$ cat config.mk
export PLATFORM = ihp-sg13g2
export DESIGN_NAME = pac_table_loader
export DESIGN_NICKNAME = d
export VERILOG_FILES = /design/src/rtl/pac_pkg.sv /design/src/rtl/word_assembler.sv /design/src/rtl/pac_table_loader.sv
export SDC_FILE = /design/constraint.sdc
export NUM_CORES = 1
export LEC_CHECK = 0
export ABC_AREA = 0
export BUFFER_PORTS_ARGS = -buffer_cell sg13g2_buf_2
export CAP_MARGIN = 20
export CORE_AREA = 25 25 151 154
export CTS_CLUSTER_DIAMETER = 30
export DETAILED_ROUTE_END_ITERATION = 6
export DIE_AREA = 0 0 176 179
export PLACE_DENSITY = 0.86
export SYNTH_ARGS = -nofsm -noshare
export SYNTH_HDL_FRONTEND = slang
export SYNTH_SLANG_ARGS = --single-unit
$ cat constraint.sdc
create_clock -name clk -period 3.05 [get_ports clk]
set_input_delay 0.305 -clock clk [delete_from_list [all_inputs] [get_ports clk]]
set_output_delay 0.305 -clock clk [all_outputs]
set_load 0.005 [all_outputs]
$ cat src/rtl/pac_pkg.sv
// ---------------------------------------------------------------------------
// pac_pkg -- shared definitions for the PAC table loader.
//
// Holds the loader FSM state type and the table geometry constants used
// by pac_table_loader and its word_assembler sub-module:
//   BYTE_W     width of one stream byte
//   ROM_WORDS  table words loaded per session
//   WORD_BYTES stream bytes per table word
//   ROM_DW     table word width
//   ROM_AW     table address width
// ---------------------------------------------------------------------------
package pac_pkg;

   localparam int BYTE_W     = 8;
   localparam int ROM_WORDS  = 64;
   localparam int WORD_BYTES = 6;
   localparam int ROM_DW     = 48;
   localparam int ROM_AW     = 6;

   // Session phases: waiting, streaming table words, receiving the checksum
   // byte, and reporting the result.
   typedef enum logic [1:0] {
      IDLE  = 2'd0,
      LOAD  = 2'd1,
      CHECK = 2'd2,
      DONE  = 2'd3
   } pac_state_e;

endpackage : pac_pkg

$ cat src/rtl/word_assembler.sv
// ---------------------------------------------------------------------------
// word_assembler -- packs an MSB-first byte stream into table words.
//
// Bytes presented with push=1 are shifted into an assembly register. When
// the last byte of a word arrives the completed word is captured into
// word_data and word_pulse goes high for exactly the following cycle.
// word_data holds its value between words.
//
// Ports
//   clk        rising-edge clock
//   reset      synchronous, active-high reset
//   clear      discard any partial word (start of a new session)
//   push       accept byte_data this cycle
//   byte_data  stream byte
//   word_last  combinational: this push completes a word
//   word_data  last completed word (first byte in the top byte lane)
//   word_pulse one-cycle strobe, the cycle after a word completes
// ---------------------------------------------------------------------------
module word_assembler #(
   parameter int WORD_BYTES = pac_pkg::WORD_BYTES
) (
   input  logic                                   clk,
   input  logic                                   reset,
   input  logic                                   clear,
   input  logic                                   push,
   input  logic [pac_pkg::BYTE_W-1:0]             byte_data,
   output logic                                   word_last,
   output logic [WORD_BYTES*pac_pkg::BYTE_W-1:0]  word_data,
   output logic                                   word_pulse
);

   import pac_pkg::*;

   localparam int            DW        = WORD_BYTES * BYTE_W;
   localparam int            CW        = $clog2(WORD_BYTES);
   localparam logic [CW-1:0] LAST_BYTE = CW'(WORD_BYTES - 1);

   logic [DW-1:0] shreg;
   logic [DW-1:0] next_word;
   logic [CW-1:0] byte_cnt;

   assign word_last = push && (byte_cnt == LAST_BYTE);

   // Older bytes move toward the MSB, so after a full word the first byte
   // sits in the top lane.
   assign next_word = {shreg[DW-BYTE_W-1:0], byte_data};

   // NOTE: every register here is written with <= so all of them sample the
   // pre-edge values of shreg/byte_cnt; a blocking update would let
   // word_data see an already-shifted shreg.
   always_ff @(posedge clk) begin
      if (reset) begin
         shreg      <= '0;
         byte_cnt   <= '0;
         word_data  <= '0;
         word_pulse <= 1'b0;
      end else begin
         word_pulse <= word_last;
         if (clear) begin
            shreg    <= '0;
            byte_cnt <= '0;
         end else if (push) begin
            shreg    <= next_word;
            byte_cnt <= word_last ? '0 : byte_cnt + CW'(1);
            if (word_last) begin
               word_data <= next_word;
            end
         end
      end
   end

endmodule : word_assembler

$ cat src/rtl/pac_table_loader.sv
// ---------------------------------------------------------------------------
// pac_table_loader -- loads a 64 x 48-bit table from a byte stream.
//
// After start, ROM_WORDS words of WORD_BYTES bytes each are accepted
// (MSB-first), each completed word producing one ROM write strobe. The
// stream ends with one checksum byte which is compared against the XOR of
// all table bytes; the result is reported on err while done=1.
//
// Ports
//   clk         rising-edge clock
//   reset       synchronous, active-high reset
//   start       begin a session (honoured only when idle or done)
//   byte_valid  byte_data is valid
//   byte_data   stream byte
//   byte_ready  loader accepts a byte this cycle
//   wen_trans   ROM write strobe (selects index_wri on the ROM address mux)
//   index_wri   ROM write address
//   D           ROM write data
//   busy        session in progress (loading or awaiting checksum)
//   done        session complete
//   err         checksum mismatch, valid while done=1
// ---------------------------------------------------------------------------
module pac_table_loader #(
   parameter int ROM_WORDS  = pac_pkg::ROM_WORDS,
   parameter int WORD_BYTES = pac_pkg::WORD_BYTES
) (
   input  logic                                   clk,
   input  logic                                   reset,
   input  logic                                   start,
   input  logic                                   byte_valid,
   input  logic [pac_pkg::BYTE_W-1:0]             byte_data,
   output logic                                   byte_ready,
   output logic                                   wen_trans,
   output logic [pac_pkg::ROM_AW-1:0]             index_wri,
   output logic [WORD_BYTES*pac_pkg::BYTE_W-1:0]  D,
   output logic                                   busy,
   output logic                                   done,
   output logic                                   err
);

   import pac_pkg::*;

   localparam logic [ROM_AW-1:0] LAST_WORD = ROM_AW'(ROM_WORDS - 1);

   pac_state_e          state;
   logic [ROM_AW-1:0]   word_cnt;
   logic [BYTE_W-1:0]   checksum;

   logic                accept;
   logic                session_start;
   logic                asm_push;
   logic                word_last;

   assign accept        = byte_valid && byte_ready;
   assign session_start = start && ((state == IDLE) || (state == DONE));
   assign asm_push      = accept && (state == LOAD);

   word_assembler #(
      .WORD_BYTES (WORD_BYTES)
   ) u_word_assembler (
      .clk        (clk),
      .reset      (reset),
      .clear      (session_start),
      .push       (asm_push),
      .byte_data  (byte_data),
      .word_last  (word_last),
      .word_data  (D),
      .word_pulse (wen_trans)
   );

   // Control FSM. byte_ready/busy/done/err are registered alongside the
   // state so they change on the same edge as the state they describe.
   always_ff @(posedge clk) begin
      if (reset) begin
         state      <= IDLE;
         byte_ready <= 1'b0;
         busy       <= 1'b0;
         done       <= 1'b0;
         err        <= 1'b0;
         index_wri  <= '0;
         word_cnt   <= '0;
         checksum   <= '0;
      end else begin
         case (state)
            IDLE, DONE: begin
               if (start) begin
                  state      <= LOAD;
                  byte_ready <= 1'b1;
                  busy       <= 1'b1;
                  done       <= 1'b0;
                  err        <= 1'b0;
                  word_cnt   <= '0;
                  checksum   <= '0;
               end
            end

            LOAD: begin
               if (accept) begin
                  checksum <= checksum ^ byte_data;
                  if (word_last) begin
                     // Address is captured on the same edge as the word data
                     // inside the assembler, so D and index_wri move together.
                     index_wri <= word_cnt;
                     if (word_cnt == LAST_WORD) begin
                        // byte_ready stays high: the checksum byte may follow
                        // immediately without a bubble.
                        state <= CHECK;
                     end else begin
                        word_cnt <= word_cnt + ROM_AW'(1);
                     end
                  end
               end
            end

            CHECK: begin
               if (accept) begin
                  err        <= (byte_data != checksum);
                  state      <= DONE;
                  byte_ready <= 1'b0;
                  busy       <= 1'b0;
                  done       <= 1'b1;
               end
            end

            default: begin
               state      <= IDLE;
               byte_ready <= 1'b0;
               busy       <= 1'b0;
               done       <= 1'b0;
            end
         endcase
      end
   end

endmodule : pac_table_loader

# Word level (Yosys, flattened, before mapping)
# Cells that the tools add are included.
[word_totals]
wordCells = 66
input_bits = 12
reg_bits = 117
output_inout_bits = 59
[classes]
n_bitwise = 2
n_mux = 23
eq_ne = 12
add_sub_neg = 2
n_reduce_logical = 16
[ops]
columns = ["op", "n"]
rows = [
  ["2-to-1 mux 6 bit", 4],
  ["2-to-1 mux 8 bit", 2],
  ["one-hot mux 8 bit (2 select lines)", 1],
  ["one-hot mux 6 bit (2 select lines)", 1],
  ["AND reduction 3 bit", 4],
  ["2-to-1 mux 2 bit", 5],
  ["AND reduction 5 bit", 2],
  ["inequality test 2 bit, second input constant", 4],
  ["inequality test 8 bit", 1],
  ["XOR 8 bit", 1],
  ["adder 6 x 1 -> 6 bit, second input constant", 1],
  ["equality test 6 bit, second input constant", 1],
  ["one-hot mux 1 bit (2 select lines)", 3],
  ["one-hot mux 2 bit (3 select lines)", 1],
  ["2-to-1 mux 1 bit", 5],
  ["equality test 2 bit, second input constant", 2],
  ["logical AND 1 bit", 4],
  ["inequality test 2 x 1 -> 1 bit, second input constant", 2],
  ["nonzero test 2 bit", 2],
  ["OR reduction 2 bit", 2],
  ["adder 3 x 1 -> 3 bit, second input constant", 1],
  ["equality test 3 bit, second input constant", 1],
  ["2-to-1 mux 3 bit", 1],
  ["equality test 2 x 1 -> 1 bit, second input constant", 1],
  ["3 further kinds", 3],
]

# Logic depth before layout (Yosys ltp)
# Gate-level depths: netlist of run 1.
[logic_depth]
ltp_word = 6
depth_mapped = 9
ltp_nobuf = 4

# Hierarchy
# From an unflattened synthesis of run 1, not the netlist that was laid out.
[hier_totals]
hier_cells = 566
hier_area_um2 = 10205.9
[by_module_without_submodules]
columns = ["module", "seq_area_each_um2", "cells_per_inst", "area_each_um2", "n_inst"]
rows = [
  ["word_assembler", 4507.0, 401, 7678.5, 1],
  ["pac_table_loader", 1224.7, 165, 2527.3, 1],
]

# Worst setup path before layout of run 1
# No wires, ideal clock.
[synth_timing]
path_type = "register to register"
start = "register state[1]"
end = "register word_cnt[2]"
n_path_buf = 3
stages_incl_launch_ff = 8
setup_ps = 122
path_slack_ps = 1968
arrival_ps = 960
synth_period_minus_slack_ps = 1082
cell_sequence = "dfrbpq_1 > buf_8 > nand2b_2 > buf_8 > nor3_2 > buf_8 > and4_1 > mux2_1"
[synth_via]
elab_chain_len = 5
[synth_rtl]
columns = ["item", "line_no", "text"]
rows = [
  ["start: declaration", "pac_table_loader.sv:45", "pac_state_e state;"],
  ["start signal: assignment", "pac_table_loader.sv:75", "state <= IDLE;"],
  ["start signal: assignment", "pac_table_loader.sv:87", "state <= LOAD;"],
  ["start signal: assignment", "pac_table_loader.sv:107", "state <= CHECK;"],
  ["equality test 2 x 1 -> 1 bit", "pac_table_loader.sv:56, pac_table_loader.sv:84", ""],
  ["logical AND 1 bit", "pac_table_loader.sv:56", "assign asm_push = accept && (state == LOAD);"],
  ["logical AND 1 bit", "word_assembler.sv:42", "assign word_last = push && (byte_cnt == LAST_BYTE);"],
  ["inequality test 2 x 1 -> 1 bit (no line)", "n/a", ""],
  ["AND reduction 5 bit (no line)", "n/a", ""],
  ["end signal: assignment", "pac_table_loader.sv:109", "word_cnt <= word_cnt + ROM_AW'(1);"],
  ["end: declaration", "pac_table_loader.sv:46", "logic [ROM_AW-1:0] word_cnt;"],
]
# Parallel ways exist; a longest one is shown, timed or not.
# A chain may end at the register's enable or synchronous reset.

==> results of run 1 <==
==> cell usage after synthesis, types with 5 or more instances <==
cell type,number
buf_1,11
xnor2_1,10
nand2_1,190
a21oi_1,110
nand3_1,5
inv_1,21
buf_8,6
a221oi_1,8
o21ai_1,8
nor3_1,6
nor2_1,14
dfrbpq_1,117
buf_2,24
==> kinds of logic (layout without fill, tap and decap cells) <==
group | after synthesis | after routing
simple gates | 239 | 239
buf+inv | 66 | 201
other cells | 1 | 117
flops | 117 | 117
compound gates | 129 | 129
xor+xnor | 10 | 10
mux | 2 | 2
==> metal layers <==
layer	vias up	track usage, %	share of wire (%)
Metal5	-	0	0
Metal4	0	0.202	5.1
Metal3	165	10.4	37
Metal2	2014	23.3	58
Metal1	2334	-	-
==> worst max-delay path: cells and delay by family, from the launching register on <==
family	cells	cell delay, ps
AO/OA/AOI/OAI	1	90
buffers and inverters	4	820
flip-flops	1	230
AND/OR/NAND/NOR	3	500
==> layout make-up <==
type	count	area share [%]
clock buffer	49	7.21
sequential	117	48.3
timing repair buffer	120	8.40
multi-input combinational	380	27.5
tie	117	7.15
clock inverter	11	0.504
inverter	21	0.963
==> path summary, 6_finish.rpt <==
| check | cells after the start | from | endpoint | slack [ps] |
|---|---|---|---|---|
| max | 8 | busy$_SDFFE_PP0P_ | u_word_assembler.word_data[34]$_SDFFE_PP0P_ | 1290 |
| min | 2 | reset | state[1]$_SDFFE_PP0P_ | 40 |
| max reg2reg | 8 | busy$_SDFFE_PP0P_ | u_word_assembler.word_data[34]$_SDFFE_PP0P_ | 1290 |
| min reg2reg | 2 | u_word_assembler.shreg[38]$_SDFFE_PP0P_ | u_word_assembler.word_data[46]$_SDFFE_PP0P_ | 290 |
==> flip-flops by register name (all words and copies together), names as in the netlist <==
name,cells
u_word_assembler.word_data,48
u_word_assembler.shreg,40
checksum,8
index_wri,6
word_cnt,6
u_word_assembler.byte_cnt,3
state,2
busy,1
done,1
err,1
u_word_assembler.word_pulse,1
==> power groups by stage <==
stage               sequential, mW  combinational, mW  clock, mW
finish                        2.08             0.0768       1.25
global route                  2.08             0.0871       1.34
CTS                           2.08             0.0723       1.26
detailed placement            2.11             0.0713          0
global placement              2.11             0.0689          0
floorplan                     2.10             0.0558          0
==> layout by cell type, fill, tap and decap left out, drive strengths merged, types with 3 or more instances in the layout <==
| cell type | netlist | layout |
|---|---|---|
| nor4 | 3 | 3 |
| nor2 | 14 | 14 |
| inv | 21 | 32 |
| tiehi | 1 | 117 |
| nor3 | 7 | 7 |
| nand2b | 5 | 5 |
| dfrbpq | 117 | 117 |
| a21oi | 110 | 110 |
| buf | 45 | 169 |
| nand2 | 190 | 190 |
| nand3 | 5 | 5 |
| nand4 | 3 | 3 |
| xnor2 | 10 | 10 |
| o21ai | 8 | 8 |
| a221oi | 8 | 8 |
==> per-stage QoR <==
stage / hold slack (ps) / utilization [%] / cell area [sq um] / setup WS [ps] / std cells
after floorplan: 273 / - / 10500 / 1970 / 680
after global placement: 286 / 70.1 / 11000 / 1380 / 755
after detailed placement: 290 / 70.1 / 11000 / 1250 / 755
after CTS: 35.6 / 76.0 / 11900 / 1320 / 815
after global routing: 1.84 / 76.0 / 11900 / 1100 / 815
final: 37.2 / 76.0 / 11900 / 1290 / 815
==> metrics.md, run 1 <==
| Metric | Value |
|---|---|
| Status | finished, violations left |
| Failing checks | fanout limit |
| Clk pin slew, worst setup/hold paths | 30 ps |
| Vias in the first global route | 4435 |
| Clock buffer depth | 3 |
| Final Skew | 18.4 ps |
| Die width | between 150 and 200 um |
| Crit-path cells | nand2_1 -> buf_1 -> nor3_2 -> buf_1 -> buf_1 -> buf_1 -> nand2_1 -> a21oi_1 |
| Core area | 0.0156 sq mm |
| Total gr overflow | 0 |
| Largest family of logic cells by synthesized area | simple AND/OR/NAND/NOR gates |
| Leakage | slightly above 300 nW |
| Wire length on Metal2 | 10500 um |
| Top-area cell type share of the netlist area | 59.4% |
| Hold Path Class | input pin to flip-flop |
| Port Buffers | 70 |
| Clock power frac | between 30% and 40% |
| ANT cells | 0 |
| Max Cap Viol | 0 |
| Mapped cell area | 0.00965 sq mm |
| Arr. time, crit path | 2050 ps |
| Final min period | about 1800 ps |
| H-tree levels | 5 |
| Rel. slew slack | between 80% and 90% |
| Rows | 33 |
| Int Power | 2.89 mW |
| Setup crit start kind | flip-flop |
| Routed length on Metal3 | 6820 um |
| Layout area overhead | 23.1% |
| Fin nets | ~820 |
| Critical setup path kind | flip-flop to flip-flop |
| Combinational share of power | about 2.3% |
| Worst path required time | between 3000 and 4000 ps |
| Post-synthesis mux area share | 0.376% |
| Crit path largest cell delay | 260 ps |
| Post-synthesis cell count | about 560 |
| Max-fanout violation count | 1 |
| Setup violation total in the final timing report | 0 |
| Area of the multi-input gates | 0.00327 sq mm |
| Filler cell count | between 600 and 700 |
| Latest clock arrival within the worst-skew pair | 430 ps |
| Sw Pwr | 0.523 mW |
| Cts-stage hold buffer count | 0 |
| Critical Path End Type | flip-flop |
| Fmax | 569 MHz |
| Crit path max fanout | 8 |
| HPWL after DPL | between 10000 and 15000 um |
| Final Power | 3.41 mW |
| Final hold violation count | 0 |
| Post-CTS sizing | 0 |
| # Taps | 0 |
| DR DRC count | 0 |
| DR WL Metal4 | around 930 um |
| Final Max Slew Viols | 0 |
| CTS tree | done |
| Period utilization | 57.6% |
| Initial antenna violation count | 0 |
| Cts bufs inserted | 49 |
| XOR/XNOR Fraction of Synth Area | under 10% |
| Ratio of cells with drive above 1 in the final layout | between 10% and 20% |
| Root buffer cell | buf_4 |
| Post-synth cell types | 33 |
| Crit-path slowest cell | nor3_2 |
| Post-synthesis compound-gate area fraction | 12.7% |
| Top cells by area, synth | dfrbpq_1 (59%), nand2_1 (14%), a21oi_1 (10%), buf_2 (2.3%), xnor2_1 (1.5%) |
| TNS Setup | 0 ps |
| Net Sw Frac | between 10% and 20% |
| Register area | 0.00573 sq mm |
| Placer congestion estimate | 0.510 |
| Die H | 179 um |
| Drt wl/cell | 22.4 um |
| Sequential share of the synthesized area | a little under 60% |
| Setup Fix Bufs, Post-CTS | 0 |
| Measured slew at the worst slew-check pin | 351 ps |
| Clock sink count | approximately 120 |
| Worst vdd ir | 6.01 mV |
| Final wirelength | about 18000 um |
| Most used DFF post-synth | dfrbpq_1 |
| Vias per cell | between 5 and 6 |
| GRT Total Usage | 8.06% |
| Cell Pwr Density | between 200 and 300 mW/mm^2 |
| Die Area | 0.0315 sq mm |
| Post-synth top area cell | dfrbpq_1 |
| Syn avg cell area | 17.1 sq um |
| #FFs+latches synth | 117 |
| Seq pwr share | approximately three fifths |
| Cell mode on critical path | buf_1 |
| RSZ-0062 raised after global routing | no |
| Drt first pass iters | 5 |
| Antenna viol nets, final | 0 |
| Pin count of the biggest net entering global routing | 17 |
| IO Pins | 71 |
| Synth warnings | 1 |
| Initial core utilization | about three fifths |
| Starting DRT DRC Count | 340 |
| Total number of vias | 4513 |
| First-pass GRT wire length | 29300 um |
| Fraction of the mapped netlist area in simple logic gates | 19.3% |
(Power assumes the default switching activity.)
==> run 2, diff against run 1 <==
CORE_AREA = 25 25 163 166   (was 25 25 151 154)
DIE_AREA = 0 0 188 191   (was 0 0 176 179)
PLACE_DENSITY = 0.76   (was 0.86)
clock period = 1.6 ns   (was 3.05 ns; I/O delays follow)
==> run 2 against run 1 <==
  * The run still ends with fanout limit unresolved
  * Wire length decreased by 2.9%
  * Total power increased by 91%
  * Final cell count is 2.0% higher
  * Critical path depth is 2 lower
  * Design area grew 2.1%
  * Sequential cell count is the same
  * Critical endpoint is now u_word_assembler.word_data[21]$_SDFFE_PP0P_
  * Largest power group unchanged
==> metrics.md, run 2 (synthesized netlist as in run 1, its figures left out) <==
| Metric | Value |
|---|---|
| Status | finished, violations left |
| Failing checks | fanout limit |
| Final Max Slew Viols | 0 (unchanged) |
| Drt wl/cell | 21.4 um (-4.8%) |
| Setup violation total in the final timing report | 0 (unchanged) |
| Arr. time, crit path | 1590 ps (-460 ps) |
| Final Skew | 6.59 ps (-11.8 ps) |
| Port Buffers | 70 (unchanged) |
| IO Pins | 71 (unchanged) |
| GRT Total Usage | 6.88% (-1.2 points) |
| Inst Count DP | 760 (+0.66%) |
| Clk pin slew, worst setup/hold paths | 30 ps (about the same) |
| Cell Pwr Density | 536 mW/mm^2 (+87%) |
| Initial core utilization | 51.6% (-10 points) |
| TNS Setup | 0 ps (unchanged) |
| Final hold violation count | 0 (unchanged) |
| RSZ-0062 raised after global routing | no |
| Total number of vias | 4378 (-3.0%) |
| Critical setup path kind | flip-flop to flip-flop |
| Clock sink count | 117 (unchanged) |
| Rows | 36 (+9.1%) |
| Layout area overhead | 25.7% |
| Cts bufs inserted | 49 (unchanged) |
| Max-fanout violation count | 1 (unchanged) |
| Largest register FFs | 48 (unchanged) |
| Die H | 191 um (+6.7%) |
| DR WL Metal4 | 260 um (-72%) |
| Measured slew at the worst slew-check pin | 335 ps (-16.7 ps) |
| Worst vdd ir | 18.9 mV (+220%) |
| # Taps | 0 (unchanged) |
| Final Power | 6.50 mW (+91%) |
| Final wirelength | 17700 um (-2.9%) |
| Vias per cell | 5.27 (-4.9%) |
| Post-Layout Cell Count | 831 (+2.0%) |
| Critical Path End Type | flip-flop |
| Core area | 0.0187 sq mm (+20%) |
| Regs by FF count | u_word_assembler.word_data (48), u_word_assembler.shreg (40), checksum (8) |
| HPWL after DPL | 13500 um (-0.94%) |
| Latest clock arrival within the worst-skew pair | 430 ps (about the same) |
| Clock buffer depth | 3 (unchanged) |
| Wire length on Metal2 | 10100 um (-3.8%) |
| Crit path max fanout | 8 (unchanged) |
| Worst path required time | 1890 ps (-1450 ps) |
| Initial antenna violation count | 0 (unchanged) |
| Ratio of cells with drive above 1 in the final layout | 15.5% (+0.55 points) |
| Most common library cell in the layout ignoring fill and taps | nand2_1 |
| DR DRC count | 0 (unchanged) |
| Max Cap Viol | 0 (unchanged) |
| Hold Path Class | input pin to flip-flop |
| Period utilization | 81.1% (+23 points) |
| First-pass GRT wire length | 28900 um (-1.4%) |
| Filler cell count | 944 (+48%) |
| Fin area | 0.0121 sq mm (+2.1%) |
| Drt first pass iters | 4 (-1) |
| Die Area | 0.0359 sq mm (+14%) |
| Placed Area | 0.0110 sq mm (+0.63%) |
| Top reg by flops | u_word_assembler.word_data |
| Leakage | 469 nW (+53%) |
| H-tree levels | 5 (unchanged) |
| Die width | 188 um (+6.8%) |
| Rel. slew slack | 86.6% (+0.66 points) |
| Area of the multi-input gates | 0.00327 sq mm (unchanged) |
| Final min period | 1300 ps (-461 ps) |
| ANT cells | 0 (unchanged) |
| CTS tree | done |
| Fin nets | 834 (+2.0%) |
| Setup Fix Bufs, Post-CTS | 0 (unchanged) |
| Total gr overflow | 0 (unchanged) |
| Register area | 0.00573 sq mm (unchanged) |
| Starting DRT DRC Count | 173 (-49%) |
| Setup crit start kind | flip-flop |
| Antenna viol nets, final | 0 (unchanged) |
| Fmax | 771 MHz (+36%) |
| Placer congestion estimate | 0.489 (-4.1%) |
| Vias in the first global route | 4534 (+2.2%) |
| Pin count of the biggest net entering global routing | 17 (unchanged) |
| Most frequent cells in the layout | nand2_1 (190), dfrbpq_1 (117), tiehi (117) |
| Root buffer cell | buf_4 |
| Routed length on Metal3 | 7350 um (+7.8%) |
run 2: worst max-delay path, cell delays in order (launching register included):
cell and delay, ps:
dfrbpq_1 210, nand3b_1 190, nor3_2 200, buf_2 200
buf_1 190, nand2_1 90, a21oi_1 70
run 2: layout make-up:
class	count	area share [%]
clock inverter	11	0.494
sequential	117	47.3
tie	117	7.00
timing repair buffer	136	10.3
clock buffer	49	7.06
multi-input combinational	380	26.9
inverter	21	0.943
run 2: repair_timing:
action	4_1_cts	5_1_grt
endpoints found under the hold margin	27	0
gates resized for setup	0	0
hold buffers	11	0
run 2: worst paths after layout:
path                                          startpoint  slack [ps]  depth (start not counted)                                          end
max            u_word_assembler.byte_cnt[0]$_SDFFE_PP0P_         300                          6  u_word_assembler.word_data[21]$_SDFFE_PP0P_
min                                                reset         290                          3                    index_wri[3]$_SDFFE_PP0P_
max reg2reg    u_word_assembler.byte_cnt[0]$_SDFFE_PP0P_         300                          6  u_word_assembler.word_data[21]$_SDFFE_PP0P_
min reg2reg  u_word_assembler.word_data[42]$_SDFFE_PP0P_         290                          2  u_word_assembler.word_data[42]$_SDFFE_PP0P_
run 2: report_power, final:
| part | internal, mW | switching [mW] |
|---|---|---|
| registers | 3.97 | 0.00662 |
| clock network | 1.50 | 0.864 |
| logic | 0.0503 | 0.112 |
| total | 5.52 | 0.982 |
run 2: layer usage:
layer   track usage (%)  share of wire (%)  vias up
Metal5                0                  0        -
Metal4                0                1.5        2
Metal3             10.2                 41       59
Metal2             18.3                 57     1956
Metal1                -                  -     2361
run 2: stage by stage:
stage | hold WS, ps | setup slack, ps | util (%)
after floorplan | 264 | 518 | -
after global placement | 283 | 379 | 59.0
after detailed placement | 288 | 318 | 59.0
after CTS | 265 | 304 | 64.9
after global routing | 261 | 153 | 64.9
final | 291 | 303 | 64.9
==> run 3, diff against run 2 <==
CORE_AREA = 25 25 157 160   (was 25 25 163 166)
DIE_AREA = 0 0 182 185   (was 0 0 188 191)
PLACE_DENSITY = 0.79   (was 0.76)
clock period = 1.3 ns   (was 1.6 ns; I/O delays follow)
==> run 3 against run 2 <==
  * The flow still finishes with violations (fanout limit)
  * Sequential power is 23% higher
  * Die area is 6.2% lower
  * Final cell count is 1.4% higher
==> metrics.md, run 3 (synthesized netlist as in run 1, its figures left out) <==
| Metric | Value |
|---|---|
| Arr. time, crit path | 1510 ps (-80 ps) |
| Die width | 182 um (-3.2%) |
| Max Cap Viol | 0 (unchanged) |
| Latest clock arrival within the worst-skew pair | 420 ps (about the same) |
| Core area | 0.0174 sq mm (-6.9%) |
| Setup crit start kind | flip-flop |
| HPWL after DPL | 13800 um (+2.4%) |
| Hold_sp | byte_data[3] |
| Crit path largest cell delay | 180 ps (-30 ps) |
| Regs by FF count | u_word_assembler.word_data (48), u_word_assembler.shreg (40), checksum (8) |
| Initial core utilization | 55.4% (+3.8 points) |
| Crit-path slowest cell | dfrbpq_1 |
| Crit-path cells | nand2_1 -> buf_2 -> or3_1 -> buf_2 -> buf_1 -> nand2_1 -> a21oi_1 |
| Net Sw Frac | 15.2% (+0.11 points) |
| Area of the multi-input gates | 0.00327 sq mm (+0.11%) |
| Antenna viol nets, final | 0 (unchanged) |
| DR WL Metal4 | 674 um (+160%) |
| Drt wl/cell | 21.3 um (-0.38%) |
| Port Buffers | 70 (unchanged) |
| Placer congestion estimate | 0.507 (+3.6%) |
| Starting DRT DRC Count | 262 (+51%) |
| H-tree levels | 5 (unchanged) |
| Int Power | 6.79 mW (+23%) |
| Reg2reg end | u_word_assembler.word_data[31]$_SDFFE_PP0P_ |
| Status | finished, violations left |
| Leakage | 383 nW (-18%) |
| Post-Layout Cell Count | 843 (+1.4%) |
| Placed Area | 0.0111 sq mm (+0.69%) |
| Final Max Slew Viols | 0 (unchanged) |
| Clk pin slew, worst setup/hold paths | 40 ps (about the same) |
| Die Area | 0.0337 sq mm (-6.2%) |
| Measured slew at the worst slew-check pin | 353 ps (+18.5 ps) |
| Clock buffer depth | 3 (unchanged) |
| Register area | 0.00573 sq mm (unchanged) |
| Final Skew | 10.5 ps (+3.87 ps) |
| Max-fanout violation count | 1 (unchanged) |
| Most frequent cells in the layout | nand2_1 (190), dfrbpq_1 (117), tiehi (117) |
| Vias per cell | 5.24 (-0.61%) |
| Worst r2r path cells | 7 (+1) |
| Seq pwr share | 61.0% (about the same) |
| # Taps | 0 (unchanged) |
| Ratio of cells with drive above 1 in the final layout | 16.5% (+0.97 points) |
| Routed length on Metal3 | 7000 um (-4.9%) |
| Die H | 185 um (-3.1%) |
| Clock sink count | 117 (unchanged) |
| Filler cell count | 838 (-11%) |
| DR DRC count | 0 (unchanged) |
| TNS Setup | 0 ps (unchanged) |
| Cts bufs inserted | 49 (unchanged) |
| Critical setup path kind | flip-flop to flip-flop |
| Reg-to-Reg Start | busy$_SDFFE_PP0P_ |
| Critical Path End Type | flip-flop |
| Most common library cell in the layout ignoring fill and taps | nand2_1 |
| Clock power frac | 36.4% (about the same) |
| Wire length on Metal2 | 10200 um (+0.86%) |
| First-pass GRT wire length | 29000 um (+0.12%) |
| Final min period | 1210 ps (-82.5 ps) |
| Pin count of the biggest net entering global routing | 17 (unchanged) |
| Setup violation total in the final timing report | 0 (unchanged) |
| Hold Path End | u_word_assembler.word_data[3]$_SDFFE_PP0P_ |
| Largest register FFs | 48 (unchanged) |
| Top reg by flops | u_word_assembler.word_data |
| Rows | 35 (-2.8%) |
| Fin area | 0.0122 sq mm (+0.81%) |
| Fin nets | 846 (+1.4%) |
| Hold Path Class | input pin to flip-flop |
| Initial antenna violation count | 0 (unchanged) |
| Worst vdd ir | 10.0 mV (-47%) |
| GRT Total Usage | 7.39% (+0.51 points) |
| Failing checks | fanout limit |
| CTS tree | done |
| Combinational share of power | 2.6% (about the same) |
| Final Power | 8.01 mW (+23%) |
| Total number of vias | 4414 (+0.82%) |
| Drt first pass iters | 4 (unchanged) |
| WHS | 289 ps (-2.22 ps) |
| Sw Pwr | 1.22 mW (+24%) |
| Vias in the first global route | 4536 (+0.044%) |
| Root buffer cell | buf_4 |
| Worst path required time | 1590 ps (-300 ps) |
| Inst Count DP | 770 (+1.3%) |
| Total gr overflow | 0 (unchanged) |
| Final wirelength | 17900 um (+1.1%) |
| Fmax | 823 MHz (+6.8%) |
| Rel. slew slack | 85.9% (-0.74 points) |
| Period utilization | 93.4% (+12 points) |
| Crit path max fanout | 8 (unchanged) |
| Final hold violation count | 0 (unchanged) |
| Hold Path Depth | 4 (+1) |
| RSZ-0062 raised after global routing | no |
| R2r setup slk | 90 ps (-220 ps) |
| ANT cells | 0 (unchanged) |
| Cell Pwr Density | 656 mW/mm^2 (+22%) |
| IO Pins | 71 (unchanged) |
| Layout area overhead | 26.7% |
## run 3: cell count changes in the layout (fill, tap and decap cells not counted)
cell	previous run	this run
buf_1	48	51
buf_2	75	84
buf_4	34	35
buf_8	17	16
nor2_1	14	13
nor2_2	0	1
## run 3: layout make-up
type / instances / share of cell area (%)
sequential: 117 / 46.9
multi-input combinational: 380 / 26.8
timing repair buffer: 148 / 11.0
clock buffer: 49 / 7.01
tie: 117 / 6.95
inverter: 21 / 0.935
clock inverter: 11 / 0.490
## run 3: per-layer routing
metal / track usage, % / up-vias / part of all wire [%]
Metal3: 10.4 / 101 / 39
Metal2: 20.5 / 1928 / 57
Metal1: - / 2380 / -
Metal5: 0 / - / 0.25
Metal4: 0 / 5 / 3.8
## run 3: critical path: cells and delay by family (launching register included)
kind | cells | cell delay (ps)
AO/OA/AOI/OAI | 1 | 60
flip-flops | 1 | 180
AND/OR/NAND/NOR | 3 | 410
buffers and inverters | 3 | 430
## run 3: metrics by stage
stage | setup WS [ps] | utilization [%]
floorplan | 218 | -
global placement | 97.2 | 63.8
detailed placement | 57.4 | 63.8
CTS | 52.8 | 70.1
global route | 11.1 | 70.2
finish | 85.5 | 70.2
## run 3: what timing repair did
| item | in CTS | in global routing |
|---|---|---|
| setup buffers | 0 | 2 |
| resized for setup | 0 | 3 |
| hold endpoints to repair | 28 | 0 |
| hold buffers | 11 | 0 |
| endpoints found under the setup margin | 0 | 32 |
## run 3: worst max-delay path by stage
stage                     startpoint                                     endpoint
6_report           busy$_SDFFE_PP0P_  u_word_assembler.word_data[31]$_SDFFE_PP0P_
5_1_grt            busy$_SDFFE_PP0P_                     checksum[4]$_SDFFE_PP0P_
4_1_cts            busy$_SDFFE_PP0P_      u_word_assembler.shreg[29]$_SDFFE_PP0P_
3_5_place_dp              byte_valid      u_word_assembler.shreg[29]$_SDFFE_PP0P_
3_3_place_gp              byte_valid      u_word_assembler.shreg[31]$_SDFFE_PP0P_
2_1_floorplan  state[1]$_SDFFE_PP0P_                     word_cnt[2]$_SDFFE_PP0P_
## run 3: power by group through the flow
stage / Sequential, mW / Combinational [mW] / Clock [mW]
finish: 4.88 / 0.209 / 2.92
global route: 4.88 / 0.236 / 3.15
floorplan: 4.94 / 0.131 / 0
detailed placement: 4.94 / 0.180 / 0
CTS: 4.88 / 0.200 / 2.95
global placement: 4.94 / 0.173 / 0
